File: config.mk
export PLATFORM = asap7
export DESIGN_NAME = teleprinter_sequencer_flat
export DESIGN_NICKNAME = d
export VERILOG_FILES = /design/src/rtl/teleprinter_sequencer_if.sv /design/src/rtl/teleprinter_sequencer.sv /design/src/flat_wrapper.sv
export SDC_FILE = /design/constraint.sdc
export NUM_CORES = 1
export LEC_CHECK = 0
export BUFFER_PORTS_ARGS = -buffer_cell BUFx4_ASAP7_75t_R
export CAP_MARGIN = 5
export CORE_ASPECT_RATIO = 0.7
export CORE_MARGIN = 1
export CORE_UTILIZATION = 50
export CORNER = TC
export CTS_CLUSTER_DIAMETER = 30
export DETAILED_ROUTE_END_ITERATION = 12
export PLACE_DENSITY = 0.73
export SYNTH_ARGS = -nofsm -noshare
export SYNTH_HDL_FRONTEND = slang
export SYNTH_SLANG_ARGS = --single-unit
File: constraint.sdc
# times in ps, capacitances in fF
create_clock -name clk -period 580 [get_ports clk]
set_input_delay 58 -clock clk [delete_from_list [all_inputs] [get_ports clk]]
set_output_delay 58 -clock clk [all_outputs]
set_load 10 [all_outputs]
File: src/rtl/teleprinter_sequencer_if.sv
// Bundle between main control / store readout and the teleprinter sequencer.
// The control side (master) presents O orders and sees the handshake and
// line status; the sequencer (slave) owns the serial line and status flags.
interface teleprinter_sequencer_if #(
   parameter int CHAR_W = 5
);
   logic              op_o;
   logic [CHAR_W-1:0] char_in;
   logic              ord_ack;
   logic              stop_one_c;
   logic              prt_busy;
   logic              tp_line;
   logic              char_done;
   logic [2:0]        bit_idx;

   modport master (
      output op_o, char_in,
      input  ord_ack, stop_one_c, prt_busy, tp_line, char_done, bit_idx
   );

   modport slave (
      input  op_o, char_in,
      output ord_ack, stop_one_c, prt_busy, tp_line, char_done, bit_idx
   );
endinterface

File: src/rtl/teleprinter_sequencer.sv
// EDSAC output teleprinter sequencer.
// Accepts a character on an O order, serialises it as one start bit (space),
// CHAR_W code bits LSB first and STOP_BITS stop periods (mark), and stalls
// main control while a further O order waits for the line to become free.
module teleprinter_sequencer #(
   parameter int BIT_TICKS = 16,
   parameter int STOP_BITS = 2,
   parameter int CHAR_W    = 5
) (
   input  logic                    clk,
   input  logic                    rst,
   teleprinter_sequencer_if.slave  bus
);

   localparam int TICK_W = (BIT_TICKS > 1) ? $clog2(BIT_TICKS) : 1;

   typedef enum logic [1:0] {
      IDLE  = 2'd0,
      START = 2'd1,
      BITS  = 2'd2,
      STOP  = 2'd3
   } state_t;

   state_t              state_q, state_d;
   logic [TICK_W-1:0]   tick_q, tick_d;
   // Counts code bits in BITS and stop periods in STOP.
   logic [2:0]          bit_q, bit_d;
   logic [CHAR_W-1:0]   char_q;
   logic                load_char;
   logic                ack_q, ack_d;
   logic                done_q, done_d;
   logic                tick_last;
   logic                line;

   assign tick_last = (tick_q == TICK_W'(BIT_TICKS - 1));

   // State, counters, latched character and the two registered pulses.
   always_ff @(posedge clk or posedge rst) begin
      if (rst) begin
         state_q <= IDLE;
         tick_q  <= '0;
         bit_q   <= '0;
         char_q  <= '0;
         ack_q   <= 1'b0;
         done_q  <= 1'b0;
      end else begin
         state_q <= state_d;
         tick_q  <= tick_d;
         bit_q   <= bit_d;
         ack_q   <= ack_d;
         done_q  <= done_d;
         if (load_char) begin
            char_q <= bus.char_in;
         end
      end
   end

   // Next-state logic: the tick counter restarts at every state or bit change.
   always_comb begin
      state_d   = state_q;
      tick_d    = tick_q;
      bit_d     = bit_q;
      load_char = 1'b0;
      ack_d     = 1'b0;
      done_d    = 1'b0;
      unique case (state_q)
         IDLE: begin
            tick_d = '0;
            bit_d  = '0;
            if (bus.op_o) begin
               state_d   = START;
               load_char = 1'b1;
               ack_d     = 1'b1;
            end
         end
         START: begin
            if (tick_last) begin
               state_d = BITS;
               tick_d  = '0;
               bit_d   = '0;
            end else begin
               tick_d = tick_q + TICK_W'(1);
            end
         end
         BITS: begin
            if (tick_last) begin
               tick_d = '0;
               if (bit_q == 3'(CHAR_W - 1)) begin
                  state_d = STOP;
                  bit_d   = '0;
               end else begin
                  bit_d = bit_q + 3'd1;
               end
            end else begin
               tick_d = tick_q + TICK_W'(1);
            end
         end
         STOP: begin
            if (tick_last) begin
               tick_d = '0;
               if (bit_q == 3'(STOP_BITS - 1)) begin
                  state_d = IDLE;
                  bit_d   = '0;
                  done_d  = 1'b1;
               end else begin
                  bit_d = bit_q + 3'd1;
               end
            end else begin
               tick_d = tick_q + TICK_W'(1);
            end
         end
         default: begin
            state_d = IDLE;
            tick_d  = '0;
            bit_d   = '0;
         end
      endcase
   end

   // Line level follows the state directly so a reset returns it to mark at once.
   always_comb begin
      line = 1'b1;
      unique case (state_q)
         IDLE:    line = 1'b1;
         START:   line = 1'b0;
         BITS:    line = char_q[bit_q];
         STOP:    line = 1'b1;
         default: line = 1'b1;
      endcase
   end

   assign bus.tp_line    = line;
   assign bus.prt_busy   = (state_q != IDLE);
   assign bus.ord_ack    = ack_q;
   assign bus.char_done  = done_q;
   assign bus.bit_idx    = (state_q == BITS) ? bit_q : 3'd0;
   // Pending order while busy stalls control; it clears the cycle IDLE is reached.
   assign bus.stop_one_c = bus.op_o & (state_q != IDLE) & ~rst;

endmodule
File: src/flat_wrapper.sv
// flat-port wrapper written by rule: the top's interface ports become plain ports
module teleprinter_sequencer_flat 
#(
   parameter int BIT_TICKS = 16,
   parameter int STOP_BITS = 2,
   parameter int CHAR_W    = 5
)
  (clk, rst, bus_op_o, bus_char_in, bus_ord_ack, bus_stop_one_c, bus_prt_busy, bus_tp_line, bus_char_done, bus_bit_idx);
  teleprinter_sequencer_if #(.CHAR_W(CHAR_W)) bus_i ();
  input  logic clk;
  input  logic rst;
  input wire logic [$bits(bus_i.op_o)-1:0] bus_op_o;
  input wire logic [$bits(bus_i.char_in)-1:0] bus_char_in;
  output wire logic [$bits(bus_i.ord_ack)-1:0] bus_ord_ack;
  output wire logic [$bits(bus_i.stop_one_c)-1:0] bus_stop_one_c;
  output wire logic [$bits(bus_i.prt_busy)-1:0] bus_prt_busy;
  output wire logic [$bits(bus_i.tp_line)-1:0] bus_tp_line;
  output wire logic [$bits(bus_i.char_done)-1:0] bus_char_done;
  output wire logic [$bits(bus_i.bit_idx)-1:0] bus_bit_idx;
  assign bus_i.op_o = bus_op_o;
  assign bus_i.char_in = bus_char_in;
  assign bus_ord_ack = bus_i.ord_ack;
  assign bus_stop_one_c = bus_i.stop_one_c;
  assign bus_prt_busy = bus_i.prt_busy;
  assign bus_tp_line = bus_i.tp_line;
  assign bus_char_done = bus_i.char_done;
  assign bus_bit_idx = bus_i.bit_idx;
  teleprinter_sequencer #(.BIT_TICKS(BIT_TICKS), .STOP_BITS(STOP_BITS), .CHAR_W(CHAR_W)) u_core (.clk(clk), .rst(rst), .bus(bus_i));
endmodule
==> results.md, run 1 <==
* Final worst path period share at 0.6101
* Relative slew margins at 0.5646
* H-Tree Depth at 1
* CTS tree: done
* Area contributors post-synth: DFFASRHQNx1, AO21x1, NAND2x1, OA21x2, AND3x1
* Status: complete, no violations
* Core area at 24.49 sq um
* Worst EP arrival at around 300 ps
* Area delta synth->final at 20.09%
* DIE WIDTH at 8.092 microns
* Slew Limit Fails at 0
* Critical Path Max Stage Delay at 98 ps
* DP Worst Slack at 277.0 ps
* 1st-iter DRT viols at 33
* Synthesized area at 12.99 sq um
* Placed Cells at 146
* Synthesized area per cell at 0.1428 sq um
* Vias in the first global route at 811
* Post-Route WL at 211 microns
* Period minus WS final at 353.8 ps
* First-pass GRT wire length at 357 microns
* Hold WS at 39.43 ps
* CP cell instances: NAND2x1 -> OA211x2 -> OAI21x1 -> AND4x2 -> AOI21x1 -> BUFx4
* IO Pins at 16
* M2 Wirelength at 81 microns
* Layout Utilization at 0.6369
* Seq cells post-synth at 16
* Synthesis warning total at 1
* Max frequency at approximately 2800 MHz
* Slew @ Worst Pin at 139.3 ps
* Max IR drop VDD at 1668 uV
* CP max stage cell: DFFASRHQNx1
* Setup bufs post-CTS at 0
* DIE AREA at about 51 sq um
* Clk_skew at 3.287 ps
* Count of cell types in the netlist at 25
* TritonCTS Sinks at 16
* Clock buffer depth at 2
* Area of the multi-input gates at approximately 5.5 sq um
* Fin. Hold Viols at 0
* Sum Neg Setup Slack at 0 ps
* Post-route cell area at around 16 sq um
* Max Cap Viol at 0
* Worst-path clk slew at 26 ps
* Post-DRT Antenna Nets at 0
* Vias/cell at 5.906
* CP Launch Type: flip-flop
* Antenna Cells at 0
* CTS resizes at 0
* Final GP Congestion at roughly 0.47
* Post-synth top area cell: DFFASRHQNx1
* Residual DRC at 0
* M3 WL at slightly above 100 microns
* Synth top area share at 0.4669
* Vias at 880
* Hold WC Path Type: in -> reg
* TritonCTS buffer count at 3
* Critical path fanouts, max at 9
* Largest net degree at the start of global routing at 18
* # setup viols final at 0
* GR Util All Layers at 0.05712
* Hold_buf cts at 0
* Root Driver: BUFx2
* Pre-Repair DR Iteration Count at 3
* Initial Util at 0.5304
* Unrepaired setup endpoints after global routing: false
* Design Power at 0.1863 mW
* Final Non-Filler Cells at around 150
* Post-Syn Instances at 91
* I/O Buffers at 15
* WP data required at 522 ps
* CP endpoint kind: output port
* DR WL M4 at 21 microns
* Num rows at 15
* Storage cell area at 6.065 sq um
* Crit Path Class: reg -> out
* Sequential area share after synthesis at 0.4669
* Area post-placement at 15.38 sq um
* Latest clock arrival within the worst-skew pair at 43 ps
* Detailed placement HPWL at 160.9 microns
* Layout cell share with drive strength beyond 1 at 0.3025
* Layout Nets at 129
* Fill cells at 140
* Setup ws final at 226.2 ps
* GRT overflow at 0
* Leak at 10.70 nW
* Pwr dens at about 12000 mW/mm^2
* Routed WL per cell at 1.416 microns
* Die height at about 6.3 microns
[critical path: cells and delay by family, from the launching register on]
family                 cells  cell delay, ps
AO/OA/AOI/OAI              3              61
buffers and inverters      1              41
flip-flops                 1              98
AND/OR/NAND/NOR            2              52
[cells in the final DEF (no fill, tap or decap), types with 4 or more instances in the layout]
cell type	count
AND3x1	6
AO21x1	9
NAND2x1	8
BUFx4	15
OA21x2	6
INVx1	11
OAI21x1	4
TIEHIx1	16
DFFASRHQNx1	16
[metal layers]
metal,up-vias,part of all wire,track usage
M1,345,-,-
M2,472,0.38,0.1212
M3,56,0.49,0.1135
M4,7,0.10,0.03205
M5,0,0.019,0.01229
M6,0,0,0
M7,-,0,0
[final cells by class]
class / instances / area share
clock buffers: 3 / 0.01402
multi-input cells: 55 / 0.3505
repair buffers: 15 / 0.09813
inverters: 14 / 0.04766
well taps: 30 / 0.05607
flip-flops and latches: 16 / 0.3888
tie cells: 16 / 0.04486
[Yosys cell counts (all sizes together)]
cell       instances
OR3                3
INV               14
OR4                1
TIEHI              1
OAI21              4
AND2               3
BUF                5
AOI21              3
NAND2              9
NOR2               2
DFFASRHQN         16
AND4               2
AND3               6
OA21               6
OR5                3
OA211              3
AO21               9
XOR2               1
[logic make-up (layout without fill, tap and decap cells)]
| family | Yosys count | count (layout) | share of synthesized area |
|---|---|---|---|
| DFF | 16 | 16 | 0.4669 |
| buffers and inverters | 19 | 32 | 0.1089 |
| and+or+nand+nor | 29 | 29 | 0.2110 |
| AOI/OAI and AO/OA | 25 | 25 | 0.1975 |
| xor gates and xnor gates | 1 | 1 | 0.01235 |
| other | 1 | 16 | 0.003367 |
[sequential cells by signal, summed over array words and instances, names as in the netlist]
register,flops
u_core.bit_q,3
u_core.state_q,2
u_core.char_q,5
u_core.bus.ord_ack,1
u_core.tick_q,4
u_core.bus.char_done,1
[worst paths after layout]
kind	startpoint	end	slack (ps)	cells after the start
max	u_core.bit_q[1]	bus_tp_line	226	6
min	bus_char_in[4]	u_core.char_q[4]	39	3
max reg2reg	u_core.state_q[0]	u_core.state_q[1]	298	5
min reg2reg	u_core.char_q[4]	u_core.char_q[4]	58	1
max in group asynchronous	rst	u_core.char_q[4]	500	2
min in group asynchronous	rst	u_core.char_q[2]	51	2
[report_power, final]
group | leakage, nW | internal [mW] | switching, mW
Clock | 0.205 | 0.00538 | 0.00923
Combinational | 7.72 | 0.0461 | 0.0512
Sequential | 2.78 | 0.0523 | 0.0222
Total | 10.7 | 0.104 | 0.0825
(Power assumes the default switching activity.)
==> run 2, diff against run 1 <==
==> constraint.sdc (replaced) <==
# times in ps, capacitances in fF
create_clock -name clk -period 365 [get_ports clk]
set_input_delay 36.5 -clock clk [delete_from_list [all_inputs] [get_ports clk]]
set_output_delay 36.5 -clock clk [all_outputs]
set_load 10 [all_outputs]
==> run 2 against run 1 <==
Effect of this change:
- combinational power grew 59%
- sequential cell count is the same
- global-route usage shrank 0.077 points
- via count grew 3.2%
- hold slack lost 25 ps
- total power grew 65%
- design area grew 1.7%
- final cell count grew 1.3%
- non-clock buffer count grew 1
- clock power grew 130%
- die area is the same
- critical path depth is the same
- critical path type unchanged
- highest routed layer unchanged
==> results.md, run 2 (synthesis gave the netlist of run 1 again) <==
* H-Tree Depth at 1 (unchanged)
* Final worst path period share at 0.9302
* Unrepaired setup endpoints after global routing: false
* Pre-Repair DR Iteration Count at 2 (-1)
* Layout Utilization at 0.6476 (+0.01071)
* Pwr dens at 19340 mW/mm^2 (+62%)
* Fin. Hold Viols at 0 (unchanged)
* Clk_skew at 4.332 ps (+1.045 ps)
* Max Cap Viol at 0 (unchanged)
* Period minus WS final at between 300 and 400 ps
* GRT overflow at 0 (unchanged)
* I/O Buffers at 15 (unchanged)
* # setup viols final at 0 (unchanged)
* Clock buffer depth at 2 (unchanged)
* Vias in the first global route at 830 (+2.3%)
* Antenna Cells at 0 (unchanged)
* Area delta synth->final at 22.11%
* Residual DRC at 0 (unchanged)
* Layout cell share with drive strength beyond 1 at 0.3140 (+0.01153)
* Setup bufs post-CTS at 0 (unchanged)
* Post-DRT Antenna Nets at 0 (unchanged)
* Detailed placement HPWL at 160.3 microns (-0.37%)
* 1st-iter DRT viols at 13 (-61%)
* Worst EP arrival at 303 ps (+7 ps)
* Worst-path clk slew at 30 ps (+4 ps)
* Initial Util at 0.5304 (unchanged)
* Slew @ Worst Pin at 117.9 ps (-21.43 ps)
* Final GP Congestion at 0.4758 (+0.36%)
* First-pass GRT wire length at 355 microns (-0.56%)
* DIE AREA at 50.69 sq um (unchanged)
* Critical path fanouts, max at 9 (unchanged)
* R2R cell count at 5 (unchanged)
* Relative slew margins at 0.6316 (+0.06696)
* Leak at 11.04 nW (+3.2%)
* Max IR drop VDD at 3061 uV (+83%)
* CTS resizes at 0 (unchanged)
* Largest net degree at the start of global routing at 18 (unchanged)
* Hold Crit Depth at 3 (unchanged)
* Num rows at 15 (unchanged)
* TritonCTS buffer count at 3 (unchanged)
* CP endpoint kind: output port
* GR Util All Layers at 0.05635 (-0.0007750)
* Commonest non-fill, non-tap cells in the layout: DFFASRHQNx1, TIEHIx1, BUFx4, INVx1, AO21x1
* Fill cells at 153 (+9.3%)
* CTS tree: done
* Post-Route WL at 206 microns (-2.4%)
* Routed WL per cell at 1.364 microns (-3.7%)
* DIE WIDTH at 8.092 microns (unchanged)
* Top Registers: u_core.char_q x5, u_core.tick_q x4, u_core.bit_q x3
* Status: complete, no violations
* Latest clock arrival within the worst-skew pair at 45 ps (+2 ps)
* IO Pins at 16 (unchanged)
* CP Launch Type: flip-flop
* Hold_buf cts at 0 (unchanged)
* Most flop-heavy register: u_core.char_q
* Slew Limit Fails at 0 (unchanged)
* Root Driver: BUFx2
* TritonCTS Sinks at 16 (unchanged)
* Max frequency at just under 3000 MHz
* Crit Path Class: reg -> out
* Sum Neg Setup Slack at 0 ps (unchanged)
* Layout Nets at 130 (+0.78%)
* WP data required at 329 ps (-194 ps)
* Core area at 24.49 sq um (unchanged)
* Vias at 908 (+3.2%)
* Die height at 6.264 microns (unchanged)
* Hold WC Path Type: in -> reg
* DP Worst Slack at 79.14 ps (-197.9 ps)
* Setup ws final at 25.46 ps (-200.7 ps)
* Max FFs per register at 5 (unchanged)
* Vias/cell at 6.013 (+1.8%)
[run 2: changes by cell type in the layout (fill, tap and decap cells not counted), sizes merged]
cell  change
BUF       +2
[run 2: report_power, final]
part	switching, mW	leakage [nW]	total (mW)	internal [mW]
sequential	0.0351	2.78	0.118	0.0830
clock	0.0167	0.443	0.0343	0.0176
combinational	0.0811	7.82	0.155	0.0734
[run 2: final timing paths]
kind                       slack [ps]              start                 to
max                                25    u_core.bit_q[1]        bus_tp_line
min                                14     bus_char_in[4]   u_core.char_q[4]
max reg2reg                        83  u_core.state_q[0]  u_core.state_q[1]
min reg2reg                        58   u_core.char_q[4]   u_core.char_q[4]
max in group asynchronous         327                rst  u_core.state_q[0]
min in group asynchronous          18                rst   u_core.char_q[4]
[run 2: through the flow]
stage | hold WS [ps] | instances | cell area, sq um | total power, mW
global route | 11.77 | 151 | 15.86 | 0.3178
finish | 13.96 | 151 | 15.86 | 0.3068
CTS | 13.91 | 151 | 15.86 | 0.3075
global placement | 58.28 | 147 | 15.47 | 0.2721
detailed placement | 58.84 | 147 | 15.47 | 0.2742
floorplan | 42.37 | 106 | 13.65 | 0.2640
[run 2: area by class of cell]
cell class | instances | area, sq um | area share
flip-flops and latches | 16 | 6.065 | 0.3824
multi-input cells | 55 | 5.468 | 0.3447
repair buffers | 16 | 1.618 | 0.1020
well taps | 30 | 0.8748 | 0.05515
inverters | 14 | 0.7436 | 0.04688
tie cells | 16 | 0.6998 | 0.04412
clock buffers | 4 | 0.3937 | 0.02482
[run 2: per-layer routing]
| layer | vias to the layer above | GRT usage | routed length (microns) | share of wire |
|---|---|---|---|---|
| M7 | - | 0 | 0 | 0 |
| M6 | 0 | 0 | 0 | 0 |
| M5 | 0 | 0.01134 | 5 | 0.024 |
| M4 | 7 | 0.02885 | 20 | 0.097 |
| M3 | 55 | 0.1128 | 95 | 0.46 |
| M2 | 498 | 0.1217 | 84 | 0.41 |
| M1 | 348 | - | - | - |
[run 2: worst max-delay path: stages (launching register included)]
cell and delay [ps]:
DFFASRHQNx1 99, NAND2x1 16, OA211x2 38, OAI21x1 13
AND4x2 38, AOI21x1 11, BUFx4 41
==> run 3, diff against run 2 <==
==> constraint.sdc (replaced) <==
# times in ps, capacitances in fF
create_clock -name clk -period 350 [get_ports clk]
set_input_delay 35 -clock clk [delete_from_list [all_inputs] [get_ports clk]]
set_output_delay 35 -clock clk [all_outputs]
set_load 10 [all_outputs]
==> run 3 against run 2 <==
Effect of this change:
- count of clock-buffer cells in the layout stayed put
- routed wire length increased by 6.8%
- non-clock buffer count rose by 1
- sequential share of layout area shrank 0.21 points
- utilization increased by 0.36 points
- critical path type unchanged
- largest power group unchanged
==> results.md, run 3 (synthesis gave the netlist of run 1 again) <==
* Status: complete, no violations
* Max Cap Viol at 0 (unchanged)
* CP endpoint kind: output port
* Layout cell share with drive strength beyond 1 at 0.3197 (+0.005623)
* Critical Path Max Stage Delay at 78 ps (-21 ps)
* Area of the multi-input gates at 5.468 sq um (unchanged)
* # setup viols final at 0 (unchanged)
* Slew @ Worst Pin at 108.8 ps (-9.100 ps)
* WP data required at 315 ps (-14 ps)
* Reg2reg setup slack at 73 ps (-10 ps)
* Final worst path period share at 0.9509
* DIE WIDTH at 8.092 microns (unchanged)
* CTS tree: done
* Period minus WS final at 332.8 ps
* CTS resizes at 0 (unchanged)
* Num rows at 15 (unchanged)
* Hold WC Path Type: in -> reg
* Root Driver: BUFx2
* Most flop-heavy register: u_core.char_q
* Final GP Congestion at 0.4708 (-1.1%)
* Latest clock arrival within the worst-skew pair at 44 ps (about the same)
* Top Registers: u_core.char_q x5, u_core.tick_q x4, u_core.bit_q x3
* GRT overflow at 0 (unchanged)
* Crit Path Class: reg -> out
* TritonCTS Sinks at 16 (unchanged)
* DR WL M4 at 17 microns (-15%)
* Sum Neg Setup Slack at 0 ps (unchanged)
* R2R Path Start: u_core.state_q[0]
* Die height at 6.264 microns (unchanged)
* Max IR drop VDD at 2909 uV (-4.9%)
* M2 Wirelength at 88 microns (+4.8%)
* IO Pins at 16 (unchanged)
* Vias in the first global route at 808 (-2.7%)
* Setup bufs post-CTS at 0 (unchanged)
* Largest net degree at the start of global routing at 18 (unchanged)
* R2R cell count at 5 (unchanged)
* TritonCTS buffer count at 3 (unchanged)
* Leak at 11.15 nW (+0.96%)
* Area delta synth->final at 22.78%
* I/O Buffers at 15 (unchanged)
* Pre-Repair DR Iteration Count at 2 (unchanged)
* Clock buffer depth at 2 (unchanged)
* M3 WL at 109 microns (+15%)
* Layout Nets at 131 (+0.77%)
* R2R Path End: u_core.state_q[1]
* DIE AREA at 50.69 sq um (unchanged)
* 1st-iter DRT viols at 28 (+15)
* Relative slew margins at 0.6600 (+0.02844)
* Max FFs per register at 5 (unchanged)
* Pwr dens at 20230 mW/mm^2 (+4.6%)
* Routed WL per cell at 1.447 microns (+6.1%)
* Post-Route WL at 220 microns (+6.8%)
* H-Tree Depth at 1 (unchanged)
* First-pass GRT wire length at 361 microns (+1.7%)
* Max frequency at around 3000 MHz
* Hold WS at 12.82 ps (-1.141 ps)
* Post-DRT Antenna Nets at 0 (unchanged)
* Vias at 915 (+0.77%)
* Slew Limit Fails at 0 (unchanged)
* Fin. Hold Viols at 0 (unchanged)
* Commonest non-fill, non-tap cells in the layout: DFFASRHQNx1, TIEHIx1, BUFx4, INVx1, AO21x1
* CP Launch Type: flip-flop
* GR Util All Layers at 0.05863 (+0.002283)
* Residual DRC at 0 (unchanged)
* CP startpoint: u_core.bit_q[0]
* Detailed placement HPWL at 165.8 microns (+3.4%)
* Hold_buf cts at 0 (unchanged)
* Vias/cell at 6.020 (+0.11%)
* Clk_skew at 4.036 ps (-0.2953 ps)
* Core area at 24.49 sq um (unchanged)
* Initial Util at 0.5304 (unchanged)
* Storage cell area at 6.065 sq um (unchanged)
* Area post-placement at 15.56 sq um (+0.57%)
* CP cell instances: INVx2 -> OA211x2 -> OAI21x1 -> AND4x2 -> AOI21x1 -> BUFx4
* CP Capture Point: bus_tp_line
* Worst-path clk slew at 29 ps (about the same)
* Critical path fanouts, max at 8 (-1)
* Unrepaired setup endpoints after global routing: false
* Post-route cell area at 15.95 sq um (+0.55%)
* Worst EP arrival at 298 ps (-5 ps)
* CP max stage cell: DFFASRHQNx1
* Antenna Cells at 0 (unchanged)
* Fill cells at 153 (unchanged)
==> run 3: changes by cell type in the layout (fill, tap and decap cells not counted) <==
| cell | delta |
|---|---|
| BUFx3 | +1 |
==> run 3: report_power, final <==
group	internal, mW	switching, mW	total, mW
combinational	0.0785	0.0864	0.165
clock	0.0184	0.0168	0.0351
sequential	0.0866	0.0360	0.123
total	0.183	0.139	0.323
==> run 3: critical path, delay by kind of cell (launching register included) <==
family,cells,cell delay [ps]
AO/OA/AOI/OAI,3,68
buffers and inverters,2,67
flip-flops,1,78
AND/OR/NAND/NOR,1,38
==> run 3: cell type report <==
class / instances / share of cell area
tie: 16 / 0.04388
timing repair buffer: 17 / 0.1069
inverter: 14 / 0.04662
tap: 30 / 0.05484
clock buffer: 4 / 0.02468
multi-input combinational: 55 / 0.3428
sequential: 16 / 0.3803
==> run 3: through the flow <==
| stage | setup slack (ps) | power (mW) | utilization | cells |
|---|---|---|---|---|
| CTS | 17.32 | 0.3230 | 0.6512 | 152 |
| floorplan | 93.02 | 0.2753 | - | 106 |
| global placement | 73.89 | 0.2862 | 0.6351 | 148 |
| finish | 17.18 | 0.3227 | 0.6512 | 152 |
| detailed placement | 69.41 | 0.2888 | 0.6351 | 148 |
| global route | 6.459 | 0.3330 | 0.6512 | 152 |
==> run 3: worst min path at each step <==
stage,startpoint,to,slack [ps],cells past startpoint
CTS,bus_char_in[4],u_core.char_q[4],12,3
global placement,u_core.char_q[4],u_core.char_q[4],58,1
finish,bus_char_in[4],u_core.char_q[4],13,3
global route,bus_char_in[4],u_core.char_q[4],11,3
floorplan,bus_char_in[4],u_core.char_q[4],41,2
detailed placement,u_core.tick_q[3],u_core.tick_q[3],59,1
==> run 3: per-layer routing <==
layer	GRT usage	vias up	part of all wire
M6	0	0	0
M7	0	-	0
M5	0.01890	0	0.018
M1	-	350	-
M2	0.1235	509	0.40
M3	0.1156	47	0.50
M4	0.02965	9	0.077
